<file path="config.mk">
export PLATFORM = ihp-sg13g2
export DESIGN_NAME = exotiny_gpo_monitor
export DESIGN_NICKNAME = d
export VERILOG_FILES = /design/src/rtl/exotiny_mon_pkg.sv /design/src/rtl/exotiny_edge_det.sv /design/src/rtl/exotiny_gpo_monitor.sv
export SDC_FILE = /design/constraint.sdc
export NUM_CORES = 1
export LEC_CHECK = 0
export BUFFER_PORTS_ARGS = -buffer_cell sg13g2_buf_2
export CAP_MARGIN = 40
export CORE_MARGIN = 24
export CORE_UTILIZATION = 40
export CTS_CLUSTER_DIAMETER = 120
export DETAILED_ROUTE_END_ITERATION = 8
export SYNTH_ARGS = -nofsm -noshare
export SYNTH_HDL_FRONTEND = slang
export SYNTH_SLANG_ARGS = --single-unit
</file>
<file path="constraint.sdc">
create_clock -name clk_i -period 1.4 [get_ports clk_i]
set_input_delay 0.35 -clock clk_i [delete_from_list [all_inputs] [get_ports clk_i]]
set_output_delay 0.35 -clock clk_i [all_outputs]
set_load 0.005 [all_outputs]
</file>
<file path="src/rtl/exotiny_mon_pkg.sv">
// Shared types and defaults for the ExoTiny GPO monitor.
package exotiny_mon_pkg;

  localparam int          MON_TOGGLE_W    = 16;
  localparam int          MON_PASSCNT_DEF = 8;
  localparam logic [23:0] MON_TIMEOUT_DEF = 24'hFF_FFFF;

  typedef enum logic [1:0] {
    MON_IDLE,
    MON_MEASURE,
    MON_PASS,
    MON_FAIL
  } mon_state_e;

endpackage

</file>
<file path="src/rtl/exotiny_edge_det.sv">
// Capture stage, reference-level priming and edge detection for one GPO bit.
// Macro EXOTINY_GPO_MON_SYNC_EN selects a 2-flop synchronizer instead of a
// single capture register, for asynchronous pins on the FPGA harness.
module exotiny_edge_det (
  input  logic clk,
  input  logic rst,
  input  logic level,
  output logic toggled
);

  logic cap;
  logic cap_vld;
  logic prev;
  logic primed;

`ifdef EXOTINY_GPO_MON_SYNC_EN
  logic meta;
  logic meta_vld;

  // Two-stage synchronizer; the valid chain marks when cap holds a real sample.
  always_ff @(posedge clk) begin
    if (rst) begin
      meta     <= 1'b0;
      cap      <= 1'b0;
      meta_vld <= 1'b0;
      cap_vld  <= 1'b0;
    end else begin
      meta     <= level;
      cap      <= meta;
      meta_vld <= 1'b1;
      cap_vld  <= meta_vld;
    end
  end
`else
  // Single capture register; valid from the first clock after reset.
  always_ff @(posedge clk) begin
    if (rst) begin
      cap     <= 1'b0;
      cap_vld <= 1'b0;
    end else begin
      cap     <= level;
      cap_vld <= 1'b1;
    end
  end
`endif

  // Track the previous captured level; the first valid sample becomes the reference.
  always_ff @(posedge clk) begin
    if (rst) begin
      prev   <= 1'b0;
      primed <= 1'b0;
    end else if (cap_vld) begin
      prev   <= cap;
      primed <= 1'b1;
    end
  end

  assign toggled = primed && (cap != prev);

endmodule

</file>
<file path="src/rtl/exotiny_gpo_monitor.sv">
// Edge/period monitor on one ExoTiny GPO bit with sticky pass/fail flags.
// Optional macro EXOTINY_GPO_MON_SYNC_EN adds a synchronizer in the capture
// stage (one extra cycle of latency).
module exotiny_gpo_monitor
  import exotiny_mon_pkg::*;
#(
  parameter int              GPOCNT  = 1,
  parameter int              GPOSEL  = 0,
  parameter int              CNTW    = 24,
  parameter int              PASSCNT = MON_PASSCNT_DEF,
  parameter logic [CNTW-1:0] TIMEOUT = CNTW'(MON_TIMEOUT_DEF)
) (
  input  logic                    clk_i,
  input  logic                    rst_i,
  input  logic [GPOCNT-1:0]       gpo_i,
  input  logic [CNTW-1:0]         min_per_i,
  input  logic [CNTW-1:0]         max_per_i,
  output logic                    edge_o,
  output logic [CNTW-1:0]         period_o,
  output logic                    period_vld_o,
  output logic [MON_TOGGLE_W-1:0] toggles_o,
  output logic                    pass_o,
  output logic                    fail_o,
  output logic                    done_o
);

  localparam int              GOODW   = $clog2(PASSCNT + 1);
  localparam logic [CNTW-1:0] CNT_MAX = {CNTW{1'b1}};
  localparam logic [CNTW-1:0] TO_LAST = TIMEOUT - CNTW'(1);
  localparam logic [MON_TOGGLE_W-1:0] TOG_MAX = {MON_TOGGLE_W{1'b1}};

  logic             det_edge;
  logic [CNTW-1:0]  cnt;
  logic [GOODW-1:0] good;
  logic             in_window;
  logic             timeout_hit;
  mon_state_e       state;

  exotiny_edge_det u_edge_det (
    .clk     (clk_i),
    .rst     (rst_i),
    .level   (gpo_i[GPOSEL]),
    .toggled (det_edge)
  );

  assign in_window   = (period_o >= min_per_i) && (period_o <= max_per_i);
  assign timeout_hit = (cnt == TO_LAST) && !det_edge;
  assign done_o      = pass_o | fail_o;

  // Period counter plus the edge, period and toggle outputs, all registered together.
  always_ff @(posedge clk_i) begin
    if (rst_i) begin
      cnt          <= '0;
      edge_o       <= 1'b0;
      period_o     <= '0;
      period_vld_o <= 1'b0;
      toggles_o    <= '0;
    end else begin
      edge_o       <= det_edge;
      period_vld_o <= det_edge && (state != MON_IDLE);
      if (det_edge) begin
        cnt <= '0;
        if (state != MON_IDLE) begin
          period_o <= (cnt == CNT_MAX) ? CNT_MAX : cnt + CNTW'(1);
        end
        if (toggles_o != TOG_MAX) begin
          toggles_o <= toggles_o + MON_TOGGLE_W'(1);
        end
      end else if (cnt != CNT_MAX) begin
        cnt <= cnt + CNTW'(1);
      end
    end
  end

  // Monitor FSM: judges each reported period and the stall timeout, then latches a verdict.
  always_ff @(posedge clk_i) begin
    if (rst_i) begin
      state  <= MON_IDLE;
      good   <= '0;
      pass_o <= 1'b0;
      fail_o <= 1'b0;
    end else begin
      case (state)
        MON_IDLE: begin
          if (det_edge) begin
            state <= MON_MEASURE;
          end else if (cnt == TO_LAST) begin
            state  <= MON_FAIL;
            fail_o <= 1'b1;
          end
        end
        MON_MEASURE: begin
          if (period_vld_o) begin
            if (!in_window) begin
              state  <= MON_FAIL;
              fail_o <= 1'b1;
            end else if (int'(good) + 1 >= PASSCNT) begin
              state  <= MON_PASS;
              pass_o <= 1'b1;
            end else begin
              good <= good + GOODW'(1);
            end
          end else if (timeout_hit) begin
            state  <= MON_FAIL;
            fail_o <= 1'b1;
          end
        end
        MON_PASS: state <= MON_PASS;
        MON_FAIL: state <= MON_FAIL;
        default:  state <= MON_IDLE;
      endcase
    end
  end

endmodule

</file>
==> metrics.log, run 1 <==
[metrics] result of the run: finished with violations
[metrics] violated checks: max-fanout violations, negative setup slack
[metrics] iteration-0 DRC count of the detailed router: about 170
[metrics] power per cell area: just under 500 nW/um^2
[metrics] Routed Metal2 length: 9740 um
[metrics] Via Count: 4687
[metrics] Worst Tran Pin Value: between 300 and 400 ps
[metrics] worst min-delay path class: input port to register
[metrics] crit path capture: good[2]
[metrics] worst flop-to-flop path endpoint: good[2]
[metrics] Well Taps: 0
[metrics] post-route DRC violation count: 0
[metrics] Area Overhead vs Synth: 36.0%
[metrics] first-pass GRT wire length: 29500 um
[metrics] Metal4 wire len: 455 um
[metrics] total length of routed Metal3 wires: slightly below 9000 um
[metrics] reg-to-reg setup timing slack: -8 ps
[metrics] number of max-slew violations in the final report: 0
[metrics] Final TNS setup: -14.8 ps
[metrics] clock root buffer: sg13g2_buf_8
[metrics] Setup WS post-layout: -7.62 ps
[metrics] Yosys top cell area share: around 45%
[metrics] post-synthesis cell area: approximately 8600 sq um
[metrics] Post-DP HPWL: 15800 um
[metrics] launching element type of the critical path: register
[metrics] Total Die Area: 37800 sq um
[metrics] total clock sinks: slightly below 80
[metrics] number of H-tree levels: 4
[metrics] pin count of the biggest net entering global routing: 17
[metrics] Remaining Overflow, GRT: 0
[metrics] leading cell type in the layout, fill and taps excluded: sg13g2_buf_1
[metrics] Worst Path Required: 1560 ps
[metrics] highest achievable clock rate: 0.710 GHz
[metrics] number of hold-slack violations in the final timing report: 0
[metrics] # nets final: 910
[metrics] register area share after synthesis: ~45%
[metrics] placer congestion estimate: about 0.56
[metrics] vias per cell: 5.46
[metrics] GRT Util Overall: 6.82%
[metrics] Worst Skew: 4.16 ps
[metrics] launching element of the worst setup path: period_o[10]
[metrics] clock tree from TritonCTS: built
[metrics] Worst-path clk slew: 30 ps
[metrics] Crit. End Element: register
[metrics] DRT Wirelength: around 19000 um
[metrics] site row count: 38
[metrics] cell depth of the worst flop-to-flop path: 9
[metrics] maximum VDD drop: 13.6 mV
[metrics] tightest hold margin: 210 ps
[metrics] Pwr Total: about 5.7 mW
[metrics] Post-Layout Inst Area: 11700 sq um
[metrics] drt pass-1 iters: 5
[metrics] average instance area after synthesis: roughly 15 sq um
[metrics] fin crit period: 1410 ps
[metrics] flip-flop and latch count after synthesis: 78
[metrics] placeable core area: 21000 sq um
[metrics] input/output buffers: 95
[metrics] Worst EP arrival: 1570 ps
[metrics] share of cells above drive strength 1: 21.5%
[metrics] period utilisation layout: 101%
[metrics] I/O pin count: 96
[metrics] antenna violations before repair: 0
[metrics] maximum fanout encountered on the critical timing path: 4
[metrics] type of the worst setup path: register to register
[metrics] distinct cell type count of the synthesized netlist: 38
[metrics] unrepaired setup endpoints after global routing: yes
[metrics] number of antenna diodes: 0
[metrics] ranking of synthesized cells by area: sg13g2_dfrbpq_1 (45%), sg13g2_a21oi_1 (6.1%), sg13g2_nor2_1 (4.6%)
[metrics] Die Y-Extent: 194 um
[metrics] clock buffer depth: 2
[metrics] clock buffer count from CTS: 17
[metrics] setup violation total in the final timing report: 3
[metrics] Wirelength per Cell: 22.2 um
[metrics] number of global-route vias before repair: 4754
[metrics] synthesized instance count: 563
[metrics] count of max-cap constraint violations: 0
[metrics] starting density of the core: 40.9%
[metrics] antenna-violating nets left: 0
[metrics] worst relative slew slack: 87.2%
[metrics] commonest cells after routing, fill and taps aside: sg13g2_buf_1 (109), sg13g2_buf_2 (106), sg13g2_tiehi (78)
[metrics] Skew-Pair Late Insertion Delay: 290 ps
[metrics] worst r2r src: period_o[10]
[metrics] area of placed instances: 10600 sq um
[metrics] synth warn: 1
[metrics] x dimension of the die: about 190 um
[metrics] static power due to leakage: between 600 and 700 nW
[metrics] dominant cell type by area after synthesis: sg13g2_dfrbpq_1
[metrics] pins over their fanout limit: 1
[report_power, final]
part           switching [mW]  internal, mW
Combinational           0.145         0.127
Sequential             0.0114          3.05
Clock                   0.706          1.71
Total                   0.863          4.89
[cell families (layout without fill, tap and decap cells)]
| logic type | Yosys count | after routing | synth area share, % |
|---|---|---|---|
| mux | 2 | 2 | 0.424 |
| xor+xnor | 41 | 41 | 6.95 |
| other cells | 1 | 78 | 0.0847 |
| flops | 78 | 78 | 44.6 |
| buf+inv | 45 | 264 | 4.96 |
| simple gates | 297 | 297 | 31.9 |
| compound gates | 99 | 99 | 11.1 |
[sequential cells by signal (all words and copies together), names as in the netlist, 2 cells and up]
register	flops
period_o	24
cnt	24
good	4
toggles_o	16
state	2
[layer usage]
metal / up-vias / track usage, % / part of all wire, %
Metal1: 2496 / - / -
Metal2: 2108 / 16.6 / 51
Metal3: 81 / 11.2 / 46
Metal4: 2 / 0.120 / 2.4
Metal5: - / 0 / 0.068
[metrics by stage]
stage / setup slack [ps] / cells / util [%]
global route: -139 / 859 / 55.6
finish: -7.62 / 859 / 55.6
global placement: -238 / 827 / 50.6
floorplan: 1.51 / 640 / -
detailed placement: -278 / 827 / 50.6
CTS: -1.68 / 850 / 54.5
[area by class of cell]
class	instances	area (sq um)
Clock buffer	17	749
Clock inverter	2	10.9
Fill cell	1174	9310
Inverter	19	103
Multi-Input combinational cell	439	4420
Sequential cell	78	3860
Tie cell	78	566
Timing Repair Buffer	226	1950
[worst min-delay path by stage]
stage                                 end            from  cells after the start
after floorplan                   good[3]         good[3]                      1
after global placement    u_edge_det.prev  u_edge_det.cap                      2
after detailed placement          good[3]         good[3]                      1
after CTS                  u_edge_det.cap           gpo_i                      2
after global routing       u_edge_det.cap           gpo_i                      2
final                      u_edge_det.cap           gpo_i                      2
[Yosys cell counts]
library cell	count
sg13g2_nor2_2	2
sg13g2_buf_1	9
sg13g2_nand3_1	20
sg13g2_nand2_2	1
sg13g2_and4_1	6
sg13g2_mux2_1	2
sg13g2_nor2b_2	1
sg13g2_nand4_1	18
sg13g2_xnor2_1	20
sg13g2_buf_2	9
sg13g2_dfrbpq_1	78
sg13g2_nor3_1	14
sg13g2_and3_1	12
sg13g2_nand2b_1	43
sg13g2_nor2_1	54
sg13g2_buf_8	3
sg13g2_xor2_1	21
sg13g2_a21o_1	3
sg13g2_and2_1	19
sg13g2_buf_4	4
sg13g2_a21oi_2	1
sg13g2_o21ai_1	30
sg13g2_tiehi	1
sg13g2_or3_1	1
sg13g2_or2_1	5
sg13g2_or4_2	1
sg13g2_inv_1	19
sg13g2_or4_1	1
sg13g2_a221oi_1	6
sg13g2_nor2b_1	35
sg13g2_nor3_2	5
sg13g2_buf_16	1
sg13g2_nand2_1	48
sg13g2_nor4_1	5
sg13g2_a21oi_1	58
sg13g2_nand3b_1	4
sg13g2_nor4_2	2
sg13g2_a21o_2	1
[critical path: stages (launching register included)]
cell and delay (ps):
sg13g2_dfrbpq_2 200, sg13g2_buf_1 100, sg13g2_nor2b_1 100, sg13g2_nor4_2 140, sg13g2_nand2_1 80, sg13g2_nor4_2 170
sg13g2_or4_2 150, sg13g2_and2_2 130, sg13g2_nand4_1 110, sg13g2_a21oi_1 90
[timing repair]
item                       4_1_cts  5_1_grt
hold endpoints to repair         0        0
setup buffers                    4        9
pin swaps                       12       27
resized for setup               11       33
setup endpoints to repair        7       43
hold buffers                     0        0
No activity file was read; power rests on OpenSTA's default activity.
==> inputs of run 2 (changes only) <==
REMOVE_ABC_BUFFERS = 1   (was unset)
==> run 2 against run 1 <==
The run still ends with max-fanout violations, negative setup slack unresolved; non-clock buffer count up 3; fmax fell by 0.69%; critical path depth unchanged; worst hold slack worse by 4.2 ps; cell count rose by 0.35%; routed wire length increased by 2.6%; combinational power hardly changed; setup slack worse by 9.8 ps; count of clock-buffer cells in the layout is the same; clock skew increased by 8.8 ps; critical path type unchanged.
==> metrics.log, run 2 (same netlist as run 1, synthesis figures left out) <==
[metrics] result of the run: finished with violations
[metrics] violated checks: max-fanout violations, negative setup slack
[metrics] placer congestion estimate: 0.540 (-3.0%)
[metrics] period utilisation layout: 101% (+0.70 points)
[metrics] Post-Layout Inst Area: 11700 sq um (+0.70%)
[metrics] commonest cells after routing, fill and taps aside: sg13g2_buf_1 (117), sg13g2_buf_2 (106), sg13g2_tiehi (78)
[metrics] total length of routed Metal3 wires: 8280 um (-6.6%)
[metrics] share of cells above drive strength 1: 22.3% (+0.74 points)
[metrics] type of the worst setup path: register to register
[metrics] Worst Tran Pin Value: 226 ps (-96.3 ps)
[metrics] pins over their fanout limit: 1 (unchanged)
[metrics] setup violation total in the final timing report: 4 (+1)
[metrics] iteration-0 DRC count of the detailed router: 303 (+81%)
[metrics] GRT Util Overall: 6.89% (+0.076 points)
[metrics] input/output buffers: 95 (unchanged)
[metrics] final cell count without fillers: 862 (+0.35%)
[metrics] power per cell area: 493 nW/um^2 (-0.12%)
[metrics] registers with the highest flip-flop counts: cnt: 24 flops, period_o: 24 flops, toggles_o: 16 flops
[metrics] I/O pin count: 96 (unchanged)
[metrics] Worst Path Required: 1560 ps (about the same)
[metrics] number of H-tree levels: 4 (unchanged)
[metrics] starting density of the core: 40.9% (unchanged)
[metrics] maximum VDD drop: 9.22 mV (-32%)
[metrics] Well Taps: 0 (unchanged)
[metrics] Via Count: 4636 (-1.1%)
[metrics] clock tree from TritonCTS: built
[metrics] maximum fanout encountered on the critical timing path: 4 (unchanged)
[metrics] clock buffer depth: 2 (unchanged)
[metrics] site row count: 38 (unchanged)
[metrics] vias per cell: 5.38 (-1.4%)
[metrics] area used by multi-input combinational logic: 4510 sq um (+2.2%)
[metrics] Skew-Pair Late Insertion Delay: 300 ps (about the same)
[metrics] first-pass GRT wire length: 29600 um (+0.17%)
[metrics] number of hold-slack violations in the final timing report: 0 (unchanged)
[metrics] DRT Wirelength: 19600 um (+2.6%)
[metrics] total clock sinks: 78 (unchanged)
[metrics] Metal4 wire len: 526 um (+16%)
[metrics] Crit. End Element: register
[metrics] Worst-path clk slew: 30 ps (about the same)
[metrics] number of max-slew violations in the final report: 0 (unchanged)
[metrics] count of max-cap constraint violations: 0 (unchanged)
[metrics] highest achievable clock rate: 0.705 GHz (-0.69%)
[metrics] # nets final: 913 (+0.33%)
[metrics] worst min-delay path class: input port to register
[metrics] Area Overhead vs Synth: 37.0%
[metrics] drt pass-1 iters: 4 (-1)
[metrics] clock buffer count from CTS: 17 (unchanged)
[metrics] Wirelength per Cell: 22.7 um (+2.3%)
[metrics] Setup WS post-layout: -17.5 ps (-9.84 ps)
[metrics] antenna violations before repair: 0 (unchanged)
[metrics] antenna-violating nets left: 0 (unchanged)
[metrics] Total Die Area: 37800 sq um (unchanged)
[metrics] clock root buffer: sg13g2_buf_8
[metrics] Routed Metal2 length: 10800 um (+11%)
[metrics] worst relative slew slack: 91.0% (+3.8 points)
[metrics] x dimension of the die: 194 um (unchanged)
[metrics] launching element type of the critical path: register
[metrics] Filler Cell Count: 1190 (+1.4%)
[metrics] pin count of the biggest net entering global routing: 17 (unchanged)
[metrics] sequential standard cell area: 3850 sq um (-0.24%)
[metrics] static power due to leakage: 641 nW (-1.4%)
[metrics] area of placed instances: 10600 sq um (-0.41%)
[metrics] number of global-route vias before repair: 4681 (-1.5%)
[metrics] leading cell type in the layout, fill and taps excluded: sg13g2_buf_1
[metrics] Worst EP arrival: 1580 ps (about the same)
[metrics] Inst Count DP: 828 (+0.12%)
[metrics] Remaining Overflow, GRT: 0 (unchanged)
[metrics] fin crit period: 1420 ps (+9.84 ps)
[metrics] Die Y-Extent: 194 um (unchanged)
[metrics] pre-CTS WS: -324 ps (-45.3 ps)
[metrics] unrepaired setup endpoints after global routing: yes
[metrics] post-route DRC violation count: 0 (unchanged)
[metrics] Worst Skew: 12.9 ps (+8.78 ps)
[metrics] utilization of the core after routing: 56.0% (+0.39 points)
[metrics] hold buffer count at cts: 0 (unchanged)
[metrics] placeable core area: 21000 sq um (unchanged)
[metrics] number of antenna diodes: 0 (unchanged)
[metrics] Post-DP HPWL: 15800 um (about the same)
run 2: cell type report:
type | instances | share of cell area (%)
Clock inverter | 2 | 0.0928
Multi-Input combinational cell | 439 | 38.5
Timing Repair Buffer | 229 | 16.6
Inverter | 19 | 0.882
Sequential cell | 78 | 32.8
Tie cell | 78 | 4.83
Clock buffer | 17 | 6.39
run 2: path summary, 6_finish.rpt:
path | slack, ps | start | cells after the start | to
setup reg to reg | -20 | period_o[19] | 9 | pass_o
hold reg to reg | 310 | u_edge_det.cap | 2 | u_edge_det.prev
setup / recovery | -20 | period_o[19] | 9 | pass_o
hold / removal | 210 | gpo_i | 2 | u_edge_det.cap
run 2: repair_timing:
item                                    in CTS  in global routing
setup buffers                                5                 12
pin swaps                                   22                 29
gates resized for setup                     16                 47
endpoints found under the setup margin      28                 46
cloned                                       0                  0
hold endpoints to repair                     0                  0
run 2: layer usage:
metal   vias to the layer above  track usage [%]  part of all wire (%)
Metal1                     2496                -                     -
Metal2                     2037             17.3                    55
Metal3                      103             10.8                    42
Metal4                        0            0.180                   2.7
Metal5                        -                0                     0
run 2: critical path, cell delays in order, from the launching register on:
cell             delay, ps
sg13g2_dfrbpq_2        200
sg13g2_xor2_1          120
sg13g2_nor3_2          120
sg13g2_nand3_1         150
sg13g2_buf_1           110
sg13g2_nor4_2           90
sg13g2_or4_2           150
sg13g2_and2_2          130
sg13g2_nand3_1         120
sg13g2_a21oi_1         100
run 2: report_power, final:
group | internal, mW | switching [mW] | total (mW)
clock | 1.71 | 0.734 | 2.45
combinational | 0.126 | 0.149 | 0.275
sequential | 3.05 | 0.0124 | 3.06
total | 4.89 | 0.896 | 5.78
run 2: stage by stage:
step | hold slack [ps] | power [mW] | TNS [ps]
after floorplan | 274 | 3.20 | -192
after detailed placement | 297 | 3.34 | -2490
after global placement | 290 | 3.34 | -2360
after CTS | 191 | 5.80 | -35.5
after global routing | 187 | 5.94 | -1320
final | 205 | 5.78 | -25.9
==> inputs of run 3 (changes only) <==
clock period = 1.8 ns   (was 1.4 ns; I/O delays follow)
==> run 3 against run 2 <==
The flow finishes with violations (max-fanout violations); critical path depth fell by 1; fmax shrank 14%; via count fell by 8.0%; sequential cell count did not move; power down 23%; non-clock buffer count is 103 lower; highest routed layer is now Metal5.
==> metrics.log, run 3 (same netlist as run 1, synthesis figures left out) <==
[metrics] series of cell instances along the critical path: nand4_1 > nor2_2 > nand3_1 > nor2_2 > nand4_1 > xor2_1 > nand3_1 > and3_1
[metrics] Skew-Pair Late Insertion Delay: 290 ps (about the same)
[metrics] number of hold-slack violations in the final timing report: 0 (unchanged)
[metrics] maximum fanout encountered on the critical timing path: 5 (+1)
[metrics] Post-CTS Setup Inserts: 0 (-5)
[metrics] clock buffer count from CTS: 17 (unchanged)
[metrics] I/O pin count: 96 (unchanged)
[metrics] launching element type of the critical path: register
[metrics] Cells on Worst Hold Path: 2 (unchanged)
[metrics] DRT Wirelength: 18100 um (-7.8%)
[metrics] Filler Cell Count: 1219 (+2.4%)
[metrics] unrepaired setup endpoints after global routing: no
[metrics] Worst Path Required: 1980 ps (+420 ps)
[metrics] result of the run: finished with violations
[metrics] input/output buffers: 95 (unchanged)
[metrics] total length of routed Metal3 wires: 7880 um (-4.9%)
[metrics] Worst-path clk slew: 30 ps (about the same)
[metrics] Area Overhead vs Synth: 24.3%
[metrics] clock tree from TritonCTS: built
[metrics] vias per cell: 5.62 (+4.5%)
[metrics] antenna violations before repair: 0 (unchanged)
[metrics] Die Y-Extent: 194 um (unchanged)
[metrics] Routed Metal2 length: 9780 um (-9.2%)
[metrics] clock buffer depth: 2 (unchanged)
[metrics] number of H-tree levels: 4 (unchanged)
[metrics] utilization of the core after routing: 50.8% (-5.2 points)
[metrics] launching element of the worst setup path: cnt[1]
[metrics] static power due to leakage: 698 nW (+8.9%)
[metrics] period utilisation layout: 91.3% (-10 points)
[metrics] hold buffer count at cts: 0 (unchanged)
[metrics] destination of the worst hold path: u_edge_det.primed
[metrics] pin count of the biggest net entering global routing: 17 (unchanged)
[metrics] type of the worst setup path: register to register
[metrics] violated checks: max-fanout violations
[metrics] maximum VDD drop: 3.94 mV (-57%)
[metrics] number of global-route vias before repair: 4338 (-7.3%)
[metrics] Wirelength per Cell: 23.8 um (+4.8%)
[metrics] worst relative slew slack: 85.7% (-5.3 points)
[metrics] total clock sinks: 78 (unchanged)
[metrics] Metal4 wire len: 389 um (-26%)
[metrics] cell depth of the worst flop-to-flop path: 8 (-1)
[metrics] Worst Skew: 6.33 ps (-6.61 ps)
[metrics] hold_sp: u_edge_det.primed
[metrics] area of placed instances: 9890 sq um (-6.4%)
[metrics] iteration-0 DRC count of the detailed router: 201 (-34%)
[metrics] drt pass-1 iters: 4 (unchanged)
[metrics] final cell count without fillers: 759 (-12%)
[metrics] worst r2r src: cnt[1]
[metrics] Worst Tran Pin Value: 358 ps (+133 ps)
[metrics] leading cell type in the layout, fill and taps excluded: sg13g2_buf_2
[metrics] placer congestion estimate: 0.535 (-0.82%)
[metrics] setup violation total in the final timing report: 0 (-4)
[metrics] pre-CTS WS: -5.91 ps (+318 ps)
[metrics] Final TNS setup: 0 ps (+25.9 ps)
[metrics] Post-DP HPWL: 14900 um (-5.8%)
[metrics] x dimension of the die: 194 um (unchanged)
[metrics] count of max-cap constraint violations: 0 (unchanged)
[metrics] GRT Util Overall: 6.59% (-0.30 points)
[metrics] reg-to-reg setup timing slack: 160 ps (+170 ps)
[metrics] Inst Count DP: 740 (-11%)
[metrics] Post-Layout Inst Area: 10700 sq um (-9.2%)
[metrics] post-cts resize count: 0 (-16)
[metrics] Well Taps: 0 (unchanged)
[metrics] Remaining Overflow, GRT: 0 (unchanged)
[metrics] Critical Path Max Stage Delay: 300 ps (+100 ps)
[metrics] commonest cells after routing, fill and taps aside: sg13g2_buf_2 (95), sg13g2_dfrbpq_1 (78), sg13g2_tiehi (78)
[metrics] registers with the highest flip-flop counts: cnt: 24 flops, period_o: 24 flops, toggles_o: 16 flops
[metrics] share of cells above drive strength 1: 16.6% (-5.7 points)
[metrics] power per cell area: 419 nW/um^2 (-15%)
[metrics] Total Die Area: 37800 sq um (unchanged)
[metrics] post-route DRC violation count: 0 (unchanged)
[metrics] site row count: 38 (unchanged)
[metrics] Worst EP arrival: 1820 ps (+240 ps)
[metrics] number of antenna diodes: 0 (unchanged)
[metrics] Setup WS post-layout: 157 ps (+174 ps)
[metrics] antenna-violating nets left: 0 (unchanged)
[metrics] placeable core area: 21000 sq um (unchanged)
[metrics] Crit. End Element: register
[metrics] number of max-slew violations in the final report: 0 (unchanged)
[metrics] Via Count: 4267 (-8.0%)
[metrics] # nets final: 810 (-11%)
[metrics] fin crit period: 1640 ps (+226 ps)
[metrics] first-pass GRT wire length: 28300 um (-4.2%)
[metrics] starting density of the core: 40.9% (unchanged)
[metrics] worst flop-to-flop path endpoint: period_o[19]
[metrics] clock root buffer: sg13g2_buf_8
[metrics] worst min-delay path class: register to register
[metrics] worst-path cell with the longest stage delay: sg13g2_nand3_1
[metrics] highest achievable clock rate: 0.609 GHz (-14%)
[metrics] pins over their fanout limit: 1 (unchanged)
==> run 3: worst max-delay path by stage <==
stage / depth (start not counted) / slack, ps / to
global route: 8 / 10 / period_o[19]
CTS: 8 / 150 / cnt[22]
finish: 8 / 160 / period_o[19]
global placement: 9 / 40 / good[2]
detailed placement: 9 / -6 / pass_o
floorplan: 7 / 290 / period_o[6]
==> run 3: final cells by class <==
cell class              count  area (sq um)  area share (%)
multi-input cells         439          4310            40.5
flip-flops and latches     78          3820            35.9
repair buffers            126          1090            10.2
clock buffers              17           749            7.04
tie cells                  78           566            5.32
inverters                  19           103           0.971
clock inverters             2          10.9           0.102
==> run 3: where the power goes <==
part	internal [mW]	switching (mW)	total, mW
sequential	2.37	0.0127	2.38
clock	1.33	0.563	1.89
combinational	0.0833	0.0993	0.183
total	3.78	0.675	4.46
==> run 3: metal layers <==
metal | GRT usage, % | share of wire (%) | up-vias
Metal5 | 0 | 0.044 | -
Metal4 | 0 | 2.2 | 2
Metal3 | 10.1 | 44 | 60
Metal2 | 17.0 | 54 | 1918
Metal1 | - | - | 2287
==> run 3: critical path, delay by kind of cell (launching register included) <==
family | cells | cell delay (ps)
XOR/XNOR | 1 | 140
flip-flops | 1 | 220
AND/OR/NAND/NOR | 7 | 1160
==> run 3: metrics by stage <==
stage                     hold slack, ps  total power, mW
final                                306             4.46
after global routing                 276             4.59
after CTS                            293             4.50
after detailed placement             296             2.58
after global placement               291             2.58
after floorplan                      274             2.49
